`src/rtl/alu_pkg.sv`:
```
// Shared definitions for the shared RItype ALU: widths, aluSelect codes and FSM state.
package alu_pkg;

    localparam int unsigned XLEN      = 32;
    localparam int unsigned SEL_W     = 6;
    localparam int unsigned GNT_CNT_W = 16;

    // Immediate forms: operand b carries the already-extended immediate.
    localparam logic [SEL_W-1:0] ALU_ADDI  = 6'd19;
    localparam logic [SEL_W-1:0] ALU_SLTI  = 6'd20;
    localparam logic [SEL_W-1:0] ALU_SLTIU = 6'd21;
    localparam logic [SEL_W-1:0] ALU_XORI  = 6'd22;
    localparam logic [SEL_W-1:0] ALU_ORI   = 6'd23;
    localparam logic [SEL_W-1:0] ALU_ANDI  = 6'd24;
    localparam logic [SEL_W-1:0] ALU_SLLI  = 6'd25;
    localparam logic [SEL_W-1:0] ALU_SRLI  = 6'd26;
    localparam logic [SEL_W-1:0] ALU_SRAI  = 6'd27;
    // Register forms.
    localparam logic [SEL_W-1:0] ALU_ADD   = 6'd28;
    localparam logic [SEL_W-1:0] ALU_SLL   = 6'd29;
    localparam logic [SEL_W-1:0] ALU_SLT   = 6'd30;
    localparam logic [SEL_W-1:0] ALU_SLTU  = 6'd31;
    localparam logic [SEL_W-1:0] ALU_XOR   = 6'd32;
    localparam logic [SEL_W-1:0] ALU_SRL   = 6'd33;
    localparam logic [SEL_W-1:0] ALU_OR    = 6'd34;
    localparam logic [SEL_W-1:0] ALU_AND   = 6'd35;
    localparam logic [SEL_W-1:0] ALU_SUB   = 6'd36;
    localparam logic [SEL_W-1:0] ALU_SRA   = 6'd37;

    localparam logic [SEL_W-1:0] ALU_SEL_MIN = 6'd19;
    localparam logic [SEL_W-1:0] ALU_SEL_MAX = 6'd37;

    typedef enum logic {
        EMPTY = 1'b0,
        FULL  = 1'b1
    } rsp_state_e;

endpackage

```
`src/rtl/alu_share_arbiter_alu.sv`:
```
// Combinational RItype integer ALU.
//   a, b    : operands (b is the immediate for the I-forms)
//   sel     : aluSelect code
//   result  : ALU output, zero for an illegal code
//   illegal : sel is outside the legal set
module alu_share_arbiter_alu
    import alu_pkg::*;
(
    input  logic [XLEN-1:0]  a,
    input  logic [XLEN-1:0]  b,
    input  logic [SEL_W-1:0] sel,
    output logic [XLEN-1:0]  result,
    output logic             illegal
);

    localparam int unsigned SHAMT_W = $clog2(XLEN);

    logic [SHAMT_W-1:0] shamt;
    logic               lt_s;
    logic               lt_u;

    assign shamt = b[SHAMT_W-1:0];
    assign lt_s  = $signed(a) < $signed(b);
    assign lt_u  = a < b;

    // Operation decode; unlisted codes fall through to the illegal default.
    always_comb begin
        result  = '0;
        illegal = 1'b0;
        case (sel)
            ALU_ADDI,  ALU_ADD:  result = a + b;
            ALU_SUB:             result = a - b;
            ALU_SLTI,  ALU_SLT:  result = XLEN'(lt_s);
            ALU_SLTIU, ALU_SLTU: result = XLEN'(lt_u);
            ALU_XORI,  ALU_XOR:  result = a ^ b;
            ALU_ORI,   ALU_OR:   result = a | b;
            ALU_ANDI,  ALU_AND:  result = a & b;
            ALU_SLLI,  ALU_SLL:  result = a << shamt;
            ALU_SRLI,  ALU_SRL:  result = a >> shamt;
            ALU_SRAI,  ALU_SRA:  result = XLEN'($signed(a) >>> shamt);
            default:             illegal = 1'b1;
        endcase
    end

endmodule

```
`src/rtl/alu_share_arbiter.sv`:
```
// Round-robin share of one RItype ALU between two requesters with a
// single registered, ID-tagged response channel and grant counters.
//   clk, rst_n                          : clock, async active-low reset
//   r0_* / r1_*                         : valid/ready request ports with a, b, sel
//   rsp_valid/ready, rsp_id             : response handshake and issuing requester
//   rsp_result, rsp_illegal             : registered ALU result and illegal-code flag
//   gnt_cnt0, gnt_cnt1                  : saturating accepted-operation counters
module alu_share_arbiter
    import alu_pkg::*;
#(
    parameter int unsigned CNT_W = GNT_CNT_W
) (
    input  logic             clk,
    input  logic             rst_n,
    input  logic             r0_valid,
    output logic             r0_ready,
    input  logic [XLEN-1:0]  r0_a,
    input  logic [XLEN-1:0]  r0_b,
    input  logic [SEL_W-1:0] r0_sel,
    input  logic             r1_valid,
    output logic             r1_ready,
    input  logic [XLEN-1:0]  r1_a,
    input  logic [XLEN-1:0]  r1_b,
    input  logic [SEL_W-1:0] r1_sel,
    output logic             rsp_valid,
    input  logic             rsp_ready,
    output logic             rsp_id,
    output logic [XLEN-1:0]  rsp_result,
    output logic             rsp_illegal,
    output logic [CNT_W-1:0] gnt_cnt0,
    output logic [CNT_W-1:0] gnt_cnt1
);

    rsp_state_e       state;
    logic             rr_ptr;
    logic             can_accept;
    logic             winner;
    logic             accept;
    logic [XLEN-1:0]  alu_a;
    logic [XLEN-1:0]  alu_b;
    logic [SEL_W-1:0] alu_sel;
    logic [XLEN-1:0]  alu_result;
    logic             alu_illegal;

    // Arbitration: a lone requester wins, contention resolves by rr_ptr.
    always_comb begin
        can_accept = (state == EMPTY) || rsp_ready;
        winner     = (r0_valid && r1_valid) ? rr_ptr : r1_valid;
        accept     = can_accept && (r0_valid || r1_valid);
        r0_ready   = can_accept && r0_valid && !winner;
        r1_ready   = can_accept && r1_valid && winner;
        alu_a      = winner ? r1_a   : r0_a;
        alu_b      = winner ? r1_b   : r0_b;
        alu_sel    = winner ? r1_sel : r0_sel;
    end

    alu_share_arbiter_alu u_alu (
        .a       (alu_a),
        .b       (alu_b),
        .sel     (alu_sel),
        .result  (alu_result),
        .illegal (alu_illegal)
    );

    assign rsp_valid = (state == FULL);

    // Response FSM, response register, round-robin pointer and counters.
    always_ff @(posedge clk or negedge rst_n) begin
        if (!rst_n) begin
            state       <= EMPTY;
            rr_ptr      <= 1'b0;
            rsp_id      <= 1'b0;
            rsp_result  <= '0;
            rsp_illegal <= 1'b0;
            gnt_cnt0    <= '0;
            gnt_cnt1    <= '0;
        end else begin
            if (accept) begin
                state       <= FULL;
                rsp_id      <= winner;
                rsp_result  <= alu_result;
                rsp_illegal <= alu_illegal;
                rr_ptr      <= ~winner;
                if (!winner && (gnt_cnt0 != '1)) begin
                    gnt_cnt0 <= gnt_cnt0 + CNT_W'(1);
                end
                if (winner && (gnt_cnt1 != '1)) begin
                    gnt_cnt1 <= gnt_cnt1 + CNT_W'(1);
                end
            end else if ((state == FULL) && rsp_ready) begin
                // Result consumed with nothing new: drop to EMPTY, keep last value.
                state <= EMPTY;
            end
        end
    end

endmodule
```
`config.mk`:
```
export PLATFORM = asap7
export DESIGN_NAME = alu_share_arbiter
export DESIGN_NICKNAME = d
export VERILOG_FILES = /design/src/rtl/alu_pkg.sv /design/src/rtl/alu_share_arbiter_alu.sv /design/src/rtl/alu_share_arbiter.sv
export SDC_FILE = /design/constraint.sdc
export NUM_CORES = 1
export LEC_CHECK = 0
export BUFFER_PORTS_ARGS = -buffer_cell BUFx2_ASAP7_75t_R
export CORE_ASPECT_RATIO = 1.2
export CORE_MARGIN = 1
export CORE_UTILIZATION = 53
export CORNER = WC
export CTS_CLUSTER_SIZE = 12
export DETAILED_ROUTE_END_ITERATION = 8
export PLACE_DENSITY = 0.74
export SYNTH_ARGS = -nofsm -noshare
export SYNTH_HDL_FRONTEND = slang
export SYNTH_SLANG_ARGS = --single-unit
```
`constraint.sdc`:
```
# times in ps, capacitances in fF
create_clock -name clk -period 830 [get_ports clk]
set_input_delay 83 -clock clk [delete_from_list [all_inputs] [get_ports clk]]
set_output_delay 83 -clock clk [all_outputs]
set_load 3 [all_outputs]
```
* After elaboration in Yosys (flattened, before gate mapping)
Cells that the tools add are included.
** Cells by class
- $add $sub $neg :: 4
- Shifts and indexed selects :: 3
- Bitwise operators :: 5
- Equality and inequality tests :: 21
- Multiplexer cells :: 8
- Order comparisons :: 2
- Reduce and logical (&&, ||, !) cells :: 25
** Operator list (count)
- case mux 32 bit (10 select lines) :: 1
- equality test 6 x 5 -> 1 bit (second input constant) :: 13
- less-than comparator 32 bit :: 2
- 2-to-1 mux 32 bit :: 2
- equality test 6 bit (second input constant) :: 6
- adder 16 x 1 -> 16 bit (second input constant) :: 2
- adder 32 bit :: 1
- bitwise AND 32 bit :: 1
- inequality test 16 bit (second input constant) :: 2
- bitwise OR 32 bit :: 1
- << shifter 32 x 5 -> 32 bit :: 1
- >> shifter 32 x 5 -> 32 bit :: 1
- >>> shifter 32 x 5 -> 32 bit :: 1
- subtractor 32 bit :: 1
- bitwise XOR 32 bit :: 1
- OR reduction 19 bit :: 1
- OR reduction 2 bit :: 9
- logical AND 1 bit :: 9
- 2-to-1 mux 6 bit :: 1
- 2-to-1 mux 1 bit :: 4
- AND reduction 2 bit :: 2
- logical OR 1 bit :: 2
- NOT 1 bit :: 2
- nonzero test 2 bit :: 1
- logical NOT 1 bit :: 1
** Word-level totals
- Input bits :: 145
- Register bits after elaboration :: 68
- Output and inout bits :: 69
- Word-level logic and storage cells :: 75

* Logic depth before layout (Yosys ltp)
Gate-level depths: netlist (run 1).
- Depth in word-level cells :: 6
- Gate-level depth with buffers :: 16
- Mapped depth without buffers :: 12

* By module
From an unflattened synthesis (run 1), not the netlist that was laid out.
** Second synthesis, totals
- Cell total of the unflattened synthesis :: 1961
- Area, all modules :: 211.133 um2
** Modules (own cells, without submodules)
- alu_share_arbiter_alu :: times used 1, area each 151.413 um2, cells an instance 1493, sequential area each 0.000 um2
- alu_share_arbiter :: times used 1, area each 59.720 um2, cells an instance 468, sequential area each 25.777 um2

* Worst setup path before layout (run 1)
OpenSTA, ideal clock, no wires.
- Kind :: register -> register
- From :: register rr_ptr
- To :: register rsp_result[26]
- Library setup time :: 12.6 ps
- Path slack :: -27.1 ps
- Stages on the path, launching flop included :: 17
- Clock period less this slack :: 857.1 ps
- Required time :: 817.4 ps
- Arrival time :: 844.5 ps
- Cells stage by stage :: DFFASRHQNx1 > AND2x4 > BUFx6f > OR3x1 > AND2x2 > INVx1 > BUFx2 > BUFx3 > BUFx2 > FAx1 > AO221x1 > AO22x1 > AO22x1 > AND3x1 > OA211x2 > OR5x1 > OA31x2
** On the way
- Longest elaborated chain between the ends :: 5
- Elaborated cells between the ends (all ways) :: 41
- Those cells by class :: add/sub (2); eq/ne (19); shift (3); mux (5); bitwise (3); reduce/logical (9)
** RTL lines
- start: declaration :: RTL line alu_share_arbiter.sv:35 : logic rr_ptr;
- start signal: assignment :: RTL line alu_share_arbiter.sv:83 : rr_ptr <= ~winner;
- 2-to-1 mux 1 bit * :: RTL line alu_share_arbiter.sv:48 : winner = (r0_valid && r1_valid) ? rr_ptr : r1_valid;
- branches (longest 3 deep; another with subtractor 32 bit)
- case mux 32 bit (10 select lines) * :: RTL line alu_share_arbiter_alu.sv:30 : case (sel)
- end signal: assignment :: RTL line alu_share_arbiter.sv:81 : rsp_result <= alu_result;
- end: declaration :: RTL line alu_share_arbiter.sv:28 : output logic [XLEN-1:0] rsp_result,
Every way passes the cells marked *.
A chain may end at the register's enable or synchronous reset.

* Final worst setup path (run 1)
- From :: register rr_ptr
- To :: register rsp_result[31]
Same word-level chain as after synthesis.

==> results of run 1 <==
## layout make-up
cell class | instances | area share [%]
Sequential cell | 68 | 8.786
Tie cell | 68 | 1.014
Tap cell | 182 | 1.809
Inverter | 160 | 2.415
Multi-Input combinational cell | 2001 | 75.68
Clock buffer | 9 | 0.5367
Clock inverter | 7 | 0.3230
Timing Repair Buffer | 352 | 9.441
## critical path: cells and delay by family, from the launching register on
kind                   cells  cell delay (ps)
AOI/OAI and AO/OA          5              268
buffers and inverters      2              114
DFF                        1               94
and+or+nand+nor            5              311
## synthesized netlist by cell type (29+ instances only)
library cell | instances | area, um^2
AO221x1 | 103 | 15.02
OA22x2 | 29 | 4.228
NAND2x1 | 109 | 9.535
DFFASRHQNx1 | 68 | 25.78
AOI21x1 | 80 | 9.331
NOR2x1 | 56 | 4.899
MAJx2 | 47 | 6.167
AO22x1 | 29 | 3.805
AO211x2 | 29 | 6.765
OR2x2 | 95 | 8.311
AND4x1 | 91 | 9.287
AND3x1 | 142 | 12.42
OR3x1 | 67 | 5.861
BUFx3 | 33 | 2.887
OA211x2 | 86 | 10.03
BUFx2 | 157 | 11.45
AND2x2 | 209 | 18.28
AO21x1 | 293 | 25.63
XNOR2x2 | 86 | 13.79
INVx1 | 159 | 6.955
XOR2x2 | 34 | 5.453
OA21x2 | 122 | 12.45
OAI21x1 | 56 | 6.532
OR4x1 | 71 | 7.246
## cells by family (layout without fill, tap and decap cells)
logic type               Yosys count  after routing
AND/OR/NAND/NOR                  871            872
flip-flops                        68             68
buffers and inverters            359            528
adder cells (fa/ha/maj)           49             49
XOR/XNOR                         121            121
other                              1             68
AO/OA/AOI/OAI                    959            959
## path summary, 6_finish.rpt
check	from	to	slack, ps
worst max-delay path	rr_ptr$_DFFE_PN0P_	rsp_result[31]$_DFFE_PN0P_	18
worst min-delay path	rst_n	rsp_valid$_DFFE_PN0P_	31
worst max register to register	rr_ptr$_DFFE_PN0P_	rsp_result[31]$_DFFE_PN0P_	18
worst min register to register	rsp_illegal$_DFFE_PN0P_	rsp_illegal$_DFFE_PN0P_	83
max in group asynchronous	rst_n	rsp_result[28]$_DFFE_PN0P_	587
min in group clk	rsp_ready	rsp_valid$_DFFE_PN0P_	62
## layer usage
metal  routed length, um  track usage [%]  up-vias
M7                    48           0.7937        -
M6                    38           0.2698        8
M5                   784            9.172       34
M4                  2112            9.230      573
M3                  4980            40.70     3556
M2                  2808            41.07    14618
M1                     -                -     9491
## placed cells by master (no fill, tap or decap), types with 19 or more instances in the layout
cell	n
AND2x2	209
AND3x1	142
AND4x1	91
AO211x2	29
AO21x1	291
AO221x1	103
AO22x1	29
AO32x1	26
AOI211x1	24
AOI21x1	80
AOI221x1	20
BUFx2	306
BUFx3	19
BUFx6f	20
DFFASRHQNx1	68
INVx1	156
MAJx2	47
NAND2x1	110
NOR2x1	56
OA211x2	86
OA21x2	122
OA22x2	29
OAI21x1	56
OR2x2	95
OR3x1	67
OR4x1	71
TIEHIx1	68
XNOR2x2	86
XOR2x2	34
## registers in the layout, summed over array words and instances (netlist names)
register,flops
rsp_result,32
gnt_cnt0,16
gnt_cnt1,16
rr_ptr,1
rsp_id,1
rsp_illegal,1
rsp_valid,1
## power by group through the flow
stage / Sequential [W] / Clock, W / Combinational (W)
2_1_floorplan: 0.0000953 / 0 / 0.000396
4_1_cts: 0.0000953 / 0.0000697 / 0.000503
3_3_place_gp: 0.0000964 / 0 / 0.000498
3_5_place_dp: 0.0000968 / 0 / 0.000502
6_report: 0.0000950 / 0.0000692 / 0.000518
5_1_grt: 0.0000961 / 0.0000725 / 0.000527
## per-stage QoR
stage | hold slack [ps] | total power, W | std cells
after floorplan | 54.75 | 0.0004913 | 2495
after global placement | 84.64 | 0.0005945 | 2822
after detailed placement | 84.50 | 0.0005990 | 2822
after CTS | 32.17 | 0.0006680 | 2838
after global routing | 33.50 | 0.0006959 | 2847
final | 30.88 | 0.0006827 | 2847
==> impl_metrics.json, run 1 <==
{
  "outcome": "finished, final reports clean",
  "initial_core_util_pct": 53.47,
  "synth_compound_area_share_pct": 42.86,
  "p_comb_share_pct": 75.9,
  "relSlewSlack_pct": 34.39,
  "place_area_um2": 290.1,
  "synth_cell_types": 49,
  "insertion_delay_ps": 81,
  "synth-async-reset-ratio_pct": 100.0,
  "antenna_left": 0,
  "overflow": 0,
  "syn2layout_area_growth_pct": 8.549,
  "grt_usage_pct": 20.57,
  "power_density_mw_per_mm2": 2327,
  "syn-cell-area_um2": 270.3,
  "cp_common_cell": "OR4x1",
  "clk_pin_slew_ps": 28,
  "critPathLaunchType": "register",
  "core_area_um2": 505.5,
  "timing.fmax_ghz": 1.232,
  "multi_input_area_um2": 222.0,
  "drc_errors": 0,
  "core.rowCount": 91,
  "ys_warn_count": 1,
  "die_area_um2": 604.7,
  "rsz0062_at_grt": "false",
  "swShare_pct": 48.71,
  "crit_chain": "BUFx6f > AND2x4 > BUFx5 > OA21x2 > OR4x1 > AO21x1 > AO32x1 > OR2x2 > OA211x2 > OR4x1 > OR4x1 > OA31x2",
  "critPathMaxFanout": 28,
  "tns_ps": 0,
  "synth_comb_area_leader": "compound AO/OA/AOI/OAI gates",
  "maxCapViolations": 0,
  "ys.flop_type": "DFFASRHQNx1",
  "cp.required_ps": 902,
  "grt_max_degree": 69,
  "seqPwrFrac_pct": 13.9,
  "reg2reg_depth": 12,
  "dp_slack_ps": 22.31,
  "diodes": 0,
  "cts_resized": 0,
  "finalSetupViolations": 0,
  "critPathCaptureType": "register",
  "fp.dieH_um": 26.74,
  "routedWlPerCell_um": 3.784,
  "cts_tree": "built",
  "place_congestion": 0.7571,
  "yosys.area_share.xor_xnor_pct": 7.185,
  "layout_min_cycle_time_ps": 811.5,
  "clockBufferDepth": 2,
  "period_share_pct": 97.77,
  "synth-seq-area-share_pct": 9.537,
  "nFillCells": 2821,
  "p_leak_nw": 3155,
  "synth_seq_cells": 68,
  "cts_root_buffer": "BUFx8",
  "skew_ps": 6.616,
  "synth_area_per_cell_um2": 0.1113,
  "p_int_w": 0.0003470,
  "cts.sinks": 68,
  "critPathMaxStageDelay_ps": 94,
  "nets": 2807,
  "synth_cells": 2428,
  "worst_slack_ps": 18.47,
  "synth_fa_ha_area_share_pct": 2.433,
  "dieWidth_um": 22.62,
  "ios": 214,
  "dp_hpwl_mm": 8.909,
  "p_clk_share_pct": 10.1,
  "critPathArrivalTime_ps": 883,
  "first_global_vias": 23739,
  "grt_pass1_wl_mm": 14.96,
  "cts_hold_buf": 0,
  "port_buffers": 213,
  "dr_total_vias": 28280,
  "switchingPower_w": 0.0003325,
  "cpMaxStageDelayCell": "DFFASRHQNx1",
  "cts_buffers": 9,
  "min_path_type": "in2async",
  "maxSlewViolCount": 0,
  "ir_drop_uv": 1499,
  "drtPass1Iterations": 6,
  "h-tree-depth": 3,
  "viasPerCell": 9.933,
  "totalWireLength_mm": 10.77,
  "worst_pin_slew_ps": 210.0,
  "hold_violations": 0,
  "final_area_um2": 293.4,
  "drt_iter0_drc": 1058,
  "drive_above_1_share_pct": 42.89,
  "crit_type": "reg2reg",
  "yosys.area_share.simple_pct": 29.62,
  "fin_util_pct": 58.04,
  "cts_setup_buffers": 0,
  "register_area_um2": 25.78
}
Power figures use the tool's default switching activity.
==> run 2: changes to the inputs <==
- RECOVER_POWER: not set -> 25
==> run 2 against run 1 <==
Against the previous run:
- non-clock buffer count did not move
- highest routed layer unchanged
- maximum frequency unchanged
- clock-buffer cell count is the same
==> impl_metrics.json, run 2 (same netlist as run 1, synthesis figures left out) <==
{
  "p_leak_nw": 3155,
  "largest_reg_flops": 32,
  "period_share_pct": 97.77,
  "skew_ps": 6.616,
  "fp.dieH_um": 26.74,
  "timing.fmax_ghz": 1.232,
  "ios": 214,
  "grt_busiest_layer": "M2",
  "cp.required_ps": 902,
  "routedWlPerCell_um": 3.784,
  "syn2layout_area_growth_pct": 8.544,
  "initial_core_util_pct": 53.47,
  "outcome": "finished, final reports clean",
  "rsz0062_at_grt": "false",
  "port_buffers": 213,
  "final_cell_mix": "307 x BUFx2, 291 x AO21x1, 209 x AND2x2, 156 x INVx1, 142 x AND3x1",
  "critPathArrivalTime_ps": 883,
  "dpl.cell_count": 2822,
  "min_path_type": "in2async",
  "final_common_cell": "BUFx2",
  "dr_total_vias": 28280,
  "finalSetupViolations": 0,
  "gr-usage-m4_pct": 9.230,
  "viasPerCell": 9.933,
  "timing.hold.ws_ps": 60.30,
  "drt_iter0_drc": 1058,
  "nets": 2807,
  "diodes": 0,
  "drive_above_1_share_pct": 42.89,
  "clk_pin_slew_ps": 28,
  "reg_top3": "rsp_result (32), gnt_cnt0 (16), gnt_cnt1 (16)",
  "grt_pass1_wl_mm": 14.96,
  "first_global_vias": 23739,
  "die_area_um2": 604.7,
  "grt_max_degree": 69,
  "largest-register": "rsp_result",
  "drc_errors": 0,
  "stdcell_count": 2847,
  "place_congestion": 0.7571,
  "grtUsagem3_pct": 40.70,
  "nFillCells": 2822,
  "grt_usage_pct": 20.57,
  "dp_hpwl_mm": 8.909,
  "cts.sinks": 68,
  "maxSlewViolCount": 0,
  "power_density_mw_per_mm2": 2327,
  "overflow": 0,
  "maxCapViolations": 0,
  "worst_pin_slew_ps": 297.5,
  "dieWidth_um": 22.62,
  "crit_type": "reg2reg",
  "p_total_w": 0.0006827,
  "tns_ps": 0,
  "drtPass1Iterations": 6,
  "core_area_um2": 505.5,
  "final_area_um2": 293.4,
  "cts_tree": "built",
  "m2_usage_pct": 41.07,
  "h-tree-depth": 3,
  "critPathCaptureType": "register",
  "antenna_left": 0,
  "critPathLaunchType": "register",
  "critPathMaxFanout": 28,
  "core.rowCount": 91,
  "insertion_delay_ps": 81,
  "totalWireLength_mm": 10.77,
  "relSlewSlack_pct": 7.044,
  "cts_buffers": 9,
  "cts_root_buffer": "BUFx8",
  "cts_hold_buf": 0,
  "ir_drop_uv": 1499,
  "layout_min_cycle_time_ps": 811.5,
  "clockBufferDepth": 2,
  "place_area_um2": 290.1,
  "hold_violations": 0
}
==> run 2: what timing repair did <==
action | in CTS | in global routing
gates resized for setup | 0 | 0
setup buffers | 0 | 8
endpoints found under the setup margin | 0 | 3
hold endpoints to repair | 0 | 0
==> run 2: stage by stage <==
step,util (%),setup slack [ps]
floorplan,-,2.555
global placement,57.39,31.14
detailed placement,57.39,22.31
CTS,57.89,17.60
global route,58.04,20.12
finish,58.04,18.47
==> run 2: routing by layer <==
metal	routed length (um)	share of wire, %
M2	2808	26
M3	4980	46
M4	2112	20
M5	784	7.3
M6	38	0.35
M7	48	0.45
==> run 2: final timing paths <==
kind / end / cells after the start / slack [ps] / start
max: rsp_result[31]$_DFFE_PN0P_ / 12 / 18 / rr_ptr$_DFFE_PN0P_
min: rsp_valid$_DFFE_PN0P_ / 1 / 60 / rst_n
max reg2reg: rsp_result[31]$_DFFE_PN0P_ / 12 / 18 / rr_ptr$_DFFE_PN0P_
min reg2reg: rsp_illegal$_DFFE_PN0P_ / 1 / 83 / rsp_illegal$_DFFE_PN0P_
max in group asynchronous: rsp_result[28]$_DFFE_PN0P_ / 2 / 535 / rst_n
min in group clk: rsp_valid$_DFFE_PN0P_ / 3 / 62 / rsp_ready
==> run 2: report_power, final <==
part / internal (W) / switching, W
combinational: 0.000229 / 0.000286
sequential: 0.0000844 / 0.0000104
clock: 0.0000333 / 0.0000359
==> run 2: area by class of cell <==
| class | count | area (um^2) | share of cell area [%] |
|---|---|---|---|
| clock buffers | 9 | 1.575 | 0.5367 |
| clock inverters | 7 | 0.9477 | 0.3230 |
| inverters | 160 | 7.086 | 2.415 |
| multi-input cells | 2001 | 222.0 | 75.68 |
| flip-flops and latches | 68 | 25.78 | 8.786 |
| well taps | 182 | 5.307 | 1.809 |
| tie cells | 68 | 2.974 | 1.014 |
| repair buffers | 352 | 27.69 | 9.437 |
==> run 2: worst max-delay path: stages, from the launching register on <==
cell and delay [ps]:
DFFASRHQNx1 94, BUFx6f 40, AND2x4 52, BUFx5 74, OA21x2 68, OR4x1 90
AO21x1 50, AO32x1 56, OR2x2 40, OA211x2 55, OR4x1 63, OR4x1 66
OA31x2 39
==> run 3: changes to the inputs <==
--- a/config.mk
+++ b/config.mk
@@ -13,7 +13,9 @@
 export CTS_CLUSTER_SIZE = 12
 export DETAILED_ROUTE_END_ITERATION = 8
-export PLACE_DENSITY = 0.74
+export PLACE_DENSITY = 0.75
 export RECOVER_POWER = 25
 export SYNTH_ARGS = -nofsm -noshare
 export SYNTH_HDL_FRONTEND = slang
+export SYNTH_HIERARCHICAL = 1
+export SYNTH_MINIMUM_KEEP_SIZE = 0
 export SYNTH_SLANG_ARGS = --single-unit
==> constraint.sdc (replaced) <==
# times in ps, capacitances in fF
create_clock -name clk -period 830 [get_ports clk]
set_input_delay 83 -clock clk [delete_from_list [all_inputs] [get_ports clk]]
set_output_delay 83 -clock clk [all_outputs]
set_load 2 [all_outputs]
==> run 3 against run 2 <==
Against the previous run:
- the run now ends with setup timing unresolved
- maximum frequency fell by 11%
- clock skew shrank 1.7 ps
- power increased by 17%
- cell count is 1.9% lower
- worst setup slack got worse by 100 ps
- clock power grew 47%
- clock-buffer cell count rose by 5
- critical endpoint unchanged
- largest cell class unchanged
- highest routed layer is now M6
==> impl_metrics.json, run 3 <==
{
  "first_global_vias": 20036,
  "h-tree-depth": 3,
  "final_cell_mix": "626 x BUFx2, 278 x AO21x1, 181 x AND2x2, 143 x INVx1, 128 x OA21x2",
  "swShare_pct": 41.87,
  "final_common_cell": "BUFx2",
  "dieWidth_um": 20.22,
  "path_buf_inv": 1,
  "p_leak_nw": 3363,
  "p_comb_share_pct": 73.1,
  "drt_iter0_drc": 673,
  "cts_tree": "built",
  "viasPerCell": 8.137,
  "yosysTopAreaCellShare_pct": 12.21,
  "insertion_delay_ps": 85,
  "ys_warn_count": 33,
  "skew_ps": 4.951,
  "min_path_type": "in2async",
  "ios": 214,
  "timing.fmax_ghz": 1.092,
  "largest_reg_flops": 32,
  "reg2reg_depth": 20,
  "critPathArrivalTime_ps": 990,
  "grt_usage_pct": 17.32,
  "synth_area_leader_cell": "DFFASRHQNx1",
  "cp.required_ps": 904,
  "core.rowCount": 80,
  "p_total_w": 0.0008011,
  "cp-endpoint": "rsp_result[31]$_DFFE_PN0P_",
  "switchingPower_w": 0.0003354,
  "path_delay_family": "compound AO/OA/AOI/OAI gates",
  "ys.flop_type": "DFFASRHQNx1",
  "place_congestion": 0.7070,
  "totalWireLength_mm": 7.351,
  "cts_root_buffer": "BUFx8",
  "cpMaxStageDelayCell": "DFFASRHQNx1",
  "period_share_pct": 110.4,
  "synth-seq-area-share_pct": 12.21,
  "clockBufferDepth": 2,
  "ir_drop_uv": 1440,
  "dp_hpwl_mm": 6.055,
  "syn-cell-area_um2": 211.1,
  "grt_pass1_wl_mm": 10.56,
  "largest-register": "rsp_result",
  "rsz0062_at_grt": "true",
  "crit_type": "reg2reg",
  "crit_chain": "AND2x2 > NOR2x2 > BUFx4f > AND2x4 > AO21x1 > XOR2x2 > OR2x2 > OR2x2 > AO21x1 > AO21x1 > NAND2x1 > AO21x1 > AO21x1 > AOI21x1 > FAx1 > AO32x1 > AO221x1 > AO221x1 > AO21x1 > AO21x1",
  "crit_cells": 20,
  "critPathMaxFanout": 7,
  "power_density_mw_per_mm2": 2935,
  "dr_total_vias": 22719,
  "synth-async-reset-ratio_pct": 100.0,
  "synth_commonest_cells": "289 x AO21x1, 191 x AND2x2, 149 x INVx1",
  "drive_above_1_share_pct": 55.47,
  "reg2reg_from": "rr_ptr$_DFFE_PN0P_",
  "diodes": 0,
  "finalSetupViolations": 30,
  "maxCapViolations": 0,
  "violations": "setup timing",
  "yosys-top-cells-area": "DFFASRHQNx1 12%, AO21x1 12%, AND2x2 7.9%",
  "fin_util_pct": 69.64,
  "cp_common_cell": "AO21x1",
  "fp.dieH_um": 23.86,
  "drc_errors": 0,
  "antenna_left": 0,
  "seqPwrFrac_pct": 14.3,
  "cts_hold_buf": 0,
  "die_area_um2": 482.5,
  "port_buffers": 213,
  "tns_ps": -1302,
  "synth_cell_types": 52,
  "initial_core_util_pct": 53.87,
  "ff2ff_setup_slack_ps": -86,
  "p_int_w": 0.0004623,
  "syn2layout_area_growth_pct": 29.26,
  "critPathCaptureType": "register",
  "critPathLaunchType": "register",
  "nets": 2775,
  "synth_area_per_cell_um2": 0.1077,
  "p_clk_share_pct": 12.7,
  "cts.sinks": 68,
  "maxSlewViolCount": 0,
  "grt_max_degree": 75,
  "clk_pin_slew_ps": 16,
  "outcome": "finished, violations left",
  "cts_buffers": 9,
  "hold_violations": 0,
  "synth_seq_cells": 68,
  "core_area_um2": 391.9,
  "relSlewSlack_pct": 5.799,
  "synth_cells": 1961,
  "reg_top3": "rsp_result (32), gnt_cnt0 (16), gnt_cnt1 (16)",
  "routedWlPerCell_um": 2.633,
  "overflow": 0,
  "worst_slack_ps": -86.16,
  "startpoint": "rr_ptr$_DFFE_PN0P_",
  "synth_most_common_cell": "AO21x1",
  "layout_min_cycle_time_ps": 916.2,
  "critPathMaxStageDelay_ps": 93,
  "worst_pin_slew_ps": 301.4,
  "drtPass1Iterations": 6,
  "r2r-end": "rsp_result[31]$_DFFE_PN0P_"
}
[run 3: cell types whose count changed after synthesis, moves of 29 or more]
cell,change
OR4x1,-39
AOI21x1,-47
AO221x1,-66
OR3x1,+29
OR2x2,-39
AND4x1,-70
NOR2x1,+44
AND3x1,-89
[run 3: cell type report]
| type | count | area [um^2] |
|---|---|---|
| tie cells | 68 | 2.974 |
| flip-flops and latches | 68 | 25.78 |
| inverters | 152 | 6.780 |
| clock buffers | 14 | 3.499 |
| well taps | 160 | 4.666 |
| repair buffers | 745 | 60.86 |
| clock inverters | 2 | 0.1604 |
| fillers | 2068 | 119.0 |
| multi-input cells | 1583 | 168.2 |
[run 3: power groups by stage]
| stage | Sequential [W] | Combinational (W) | Clock, W |
|---|---|---|---|
| 2_1_floorplan | 0.000111 | 0.000404 | 0 |
| 3_3_place_gp | 0.000114 | 0.000548 | 0 |
| 3_5_place_dp | 0.000114 | 0.000554 | 0 |
| 4_1_cts | 0.000114 | 0.000561 | 0.000102 |
| 5_1_grt | 0.000116 | 0.000600 | 0.000105 |
| 6_report | 0.000114 | 0.000585 | 0.000102 |
[run 3: worst reg2reg max path, stage by stage, from the launching register on]
cell         delay [ps]
DFFASRHQNx1          93
AND2x2               46
NOR2x2               37
BUFx4f               47
AND2x4               31
AO21x1               32
XOR2x2               47
OR2x2                39
OR2x2                36
AO21x1               39
AO21x1               40
NAND2x1              31
AO21x1               44
AO21x1               34
AOI21x1              20
FAx1                 66
AO32x1               56
AO221x1              46
AO221x1              53
AO21x1               36
AO21x1               31
[run 3: what timing repair did]
action | 4_1_cts | 5_1_grt
gates cloned | 1 | 8
gates resized for setup | 36 | 64
setup endpoints to repair | 32 | 32
setup buffers | 7 | 24
pin swaps | 14 | 28
[run 3: metrics by stage]
stage                     worst slack [ps]  cells  cell area, um^2  hold WS [ps]
final                               -86.16   2792            272.9         62.35
after global routing                -102.1   2792            272.9         67.01
after CTS                           -71.44   2760            267.6         33.81
after detailed placement            -102.1   2736            261.8         87.88
after global placement              -86.17   2736            261.8         85.72
after floorplan                     -108.1   2028            215.3         54.75
[run 3: how the worst min path moves through the flow]
stage / slack, ps / cells past startpoint / endpoint
4_1_cts: 34 / 1 / gnt_cnt1[13]$_DFFE_PN0P_
2_1_floorplan: 55 / 0 / gnt_cnt0[0]$_DFFE_PN0P_
6_report: 62 / 1 / gnt_cnt1[12]$_DFFE_PN0P_
3_3_place_gp: 86 / 1 / gnt_cnt1[15]$_DFFE_PN0P_
3_5_place_dp: 88 / 1 / gnt_cnt1[15]$_DFFE_PN0P_
5_1_grt: 67 / 3 / rsp_valid$_DFFE_PN0P_
[run 3: kinds of logic (layout without fill, tap and decap cells)]
logic type / after synthesis / in the layout / share of synthesized area (%)
AND/OR/NAND/NOR: 682 / 682 / 29.12
other: 1 / 68 / 0.02072
buffers and inverters: 309 / 913 / 8.957
adder cells (fa/ha/maj): 58 / 58 / 3.708
XOR/XNOR: 95 / 95 / 7.258
AO/OA/AOI/OAI: 748 / 748 / 38.73
flip-flops: 68 / 68 / 12.21
[run 3: layer usage]
metal | part of all wire (%) | wire length, um | track usage, %
M7 | 0 | 0 | 0
M5 | 6.6 | 483 | 6.362
M3 | 50 | 3649 | 37.86
M2 | 28 | 2033 | 34.54
M4 | 16 | 1175 | 5.219
M6 | 0.12 | 9 | 0
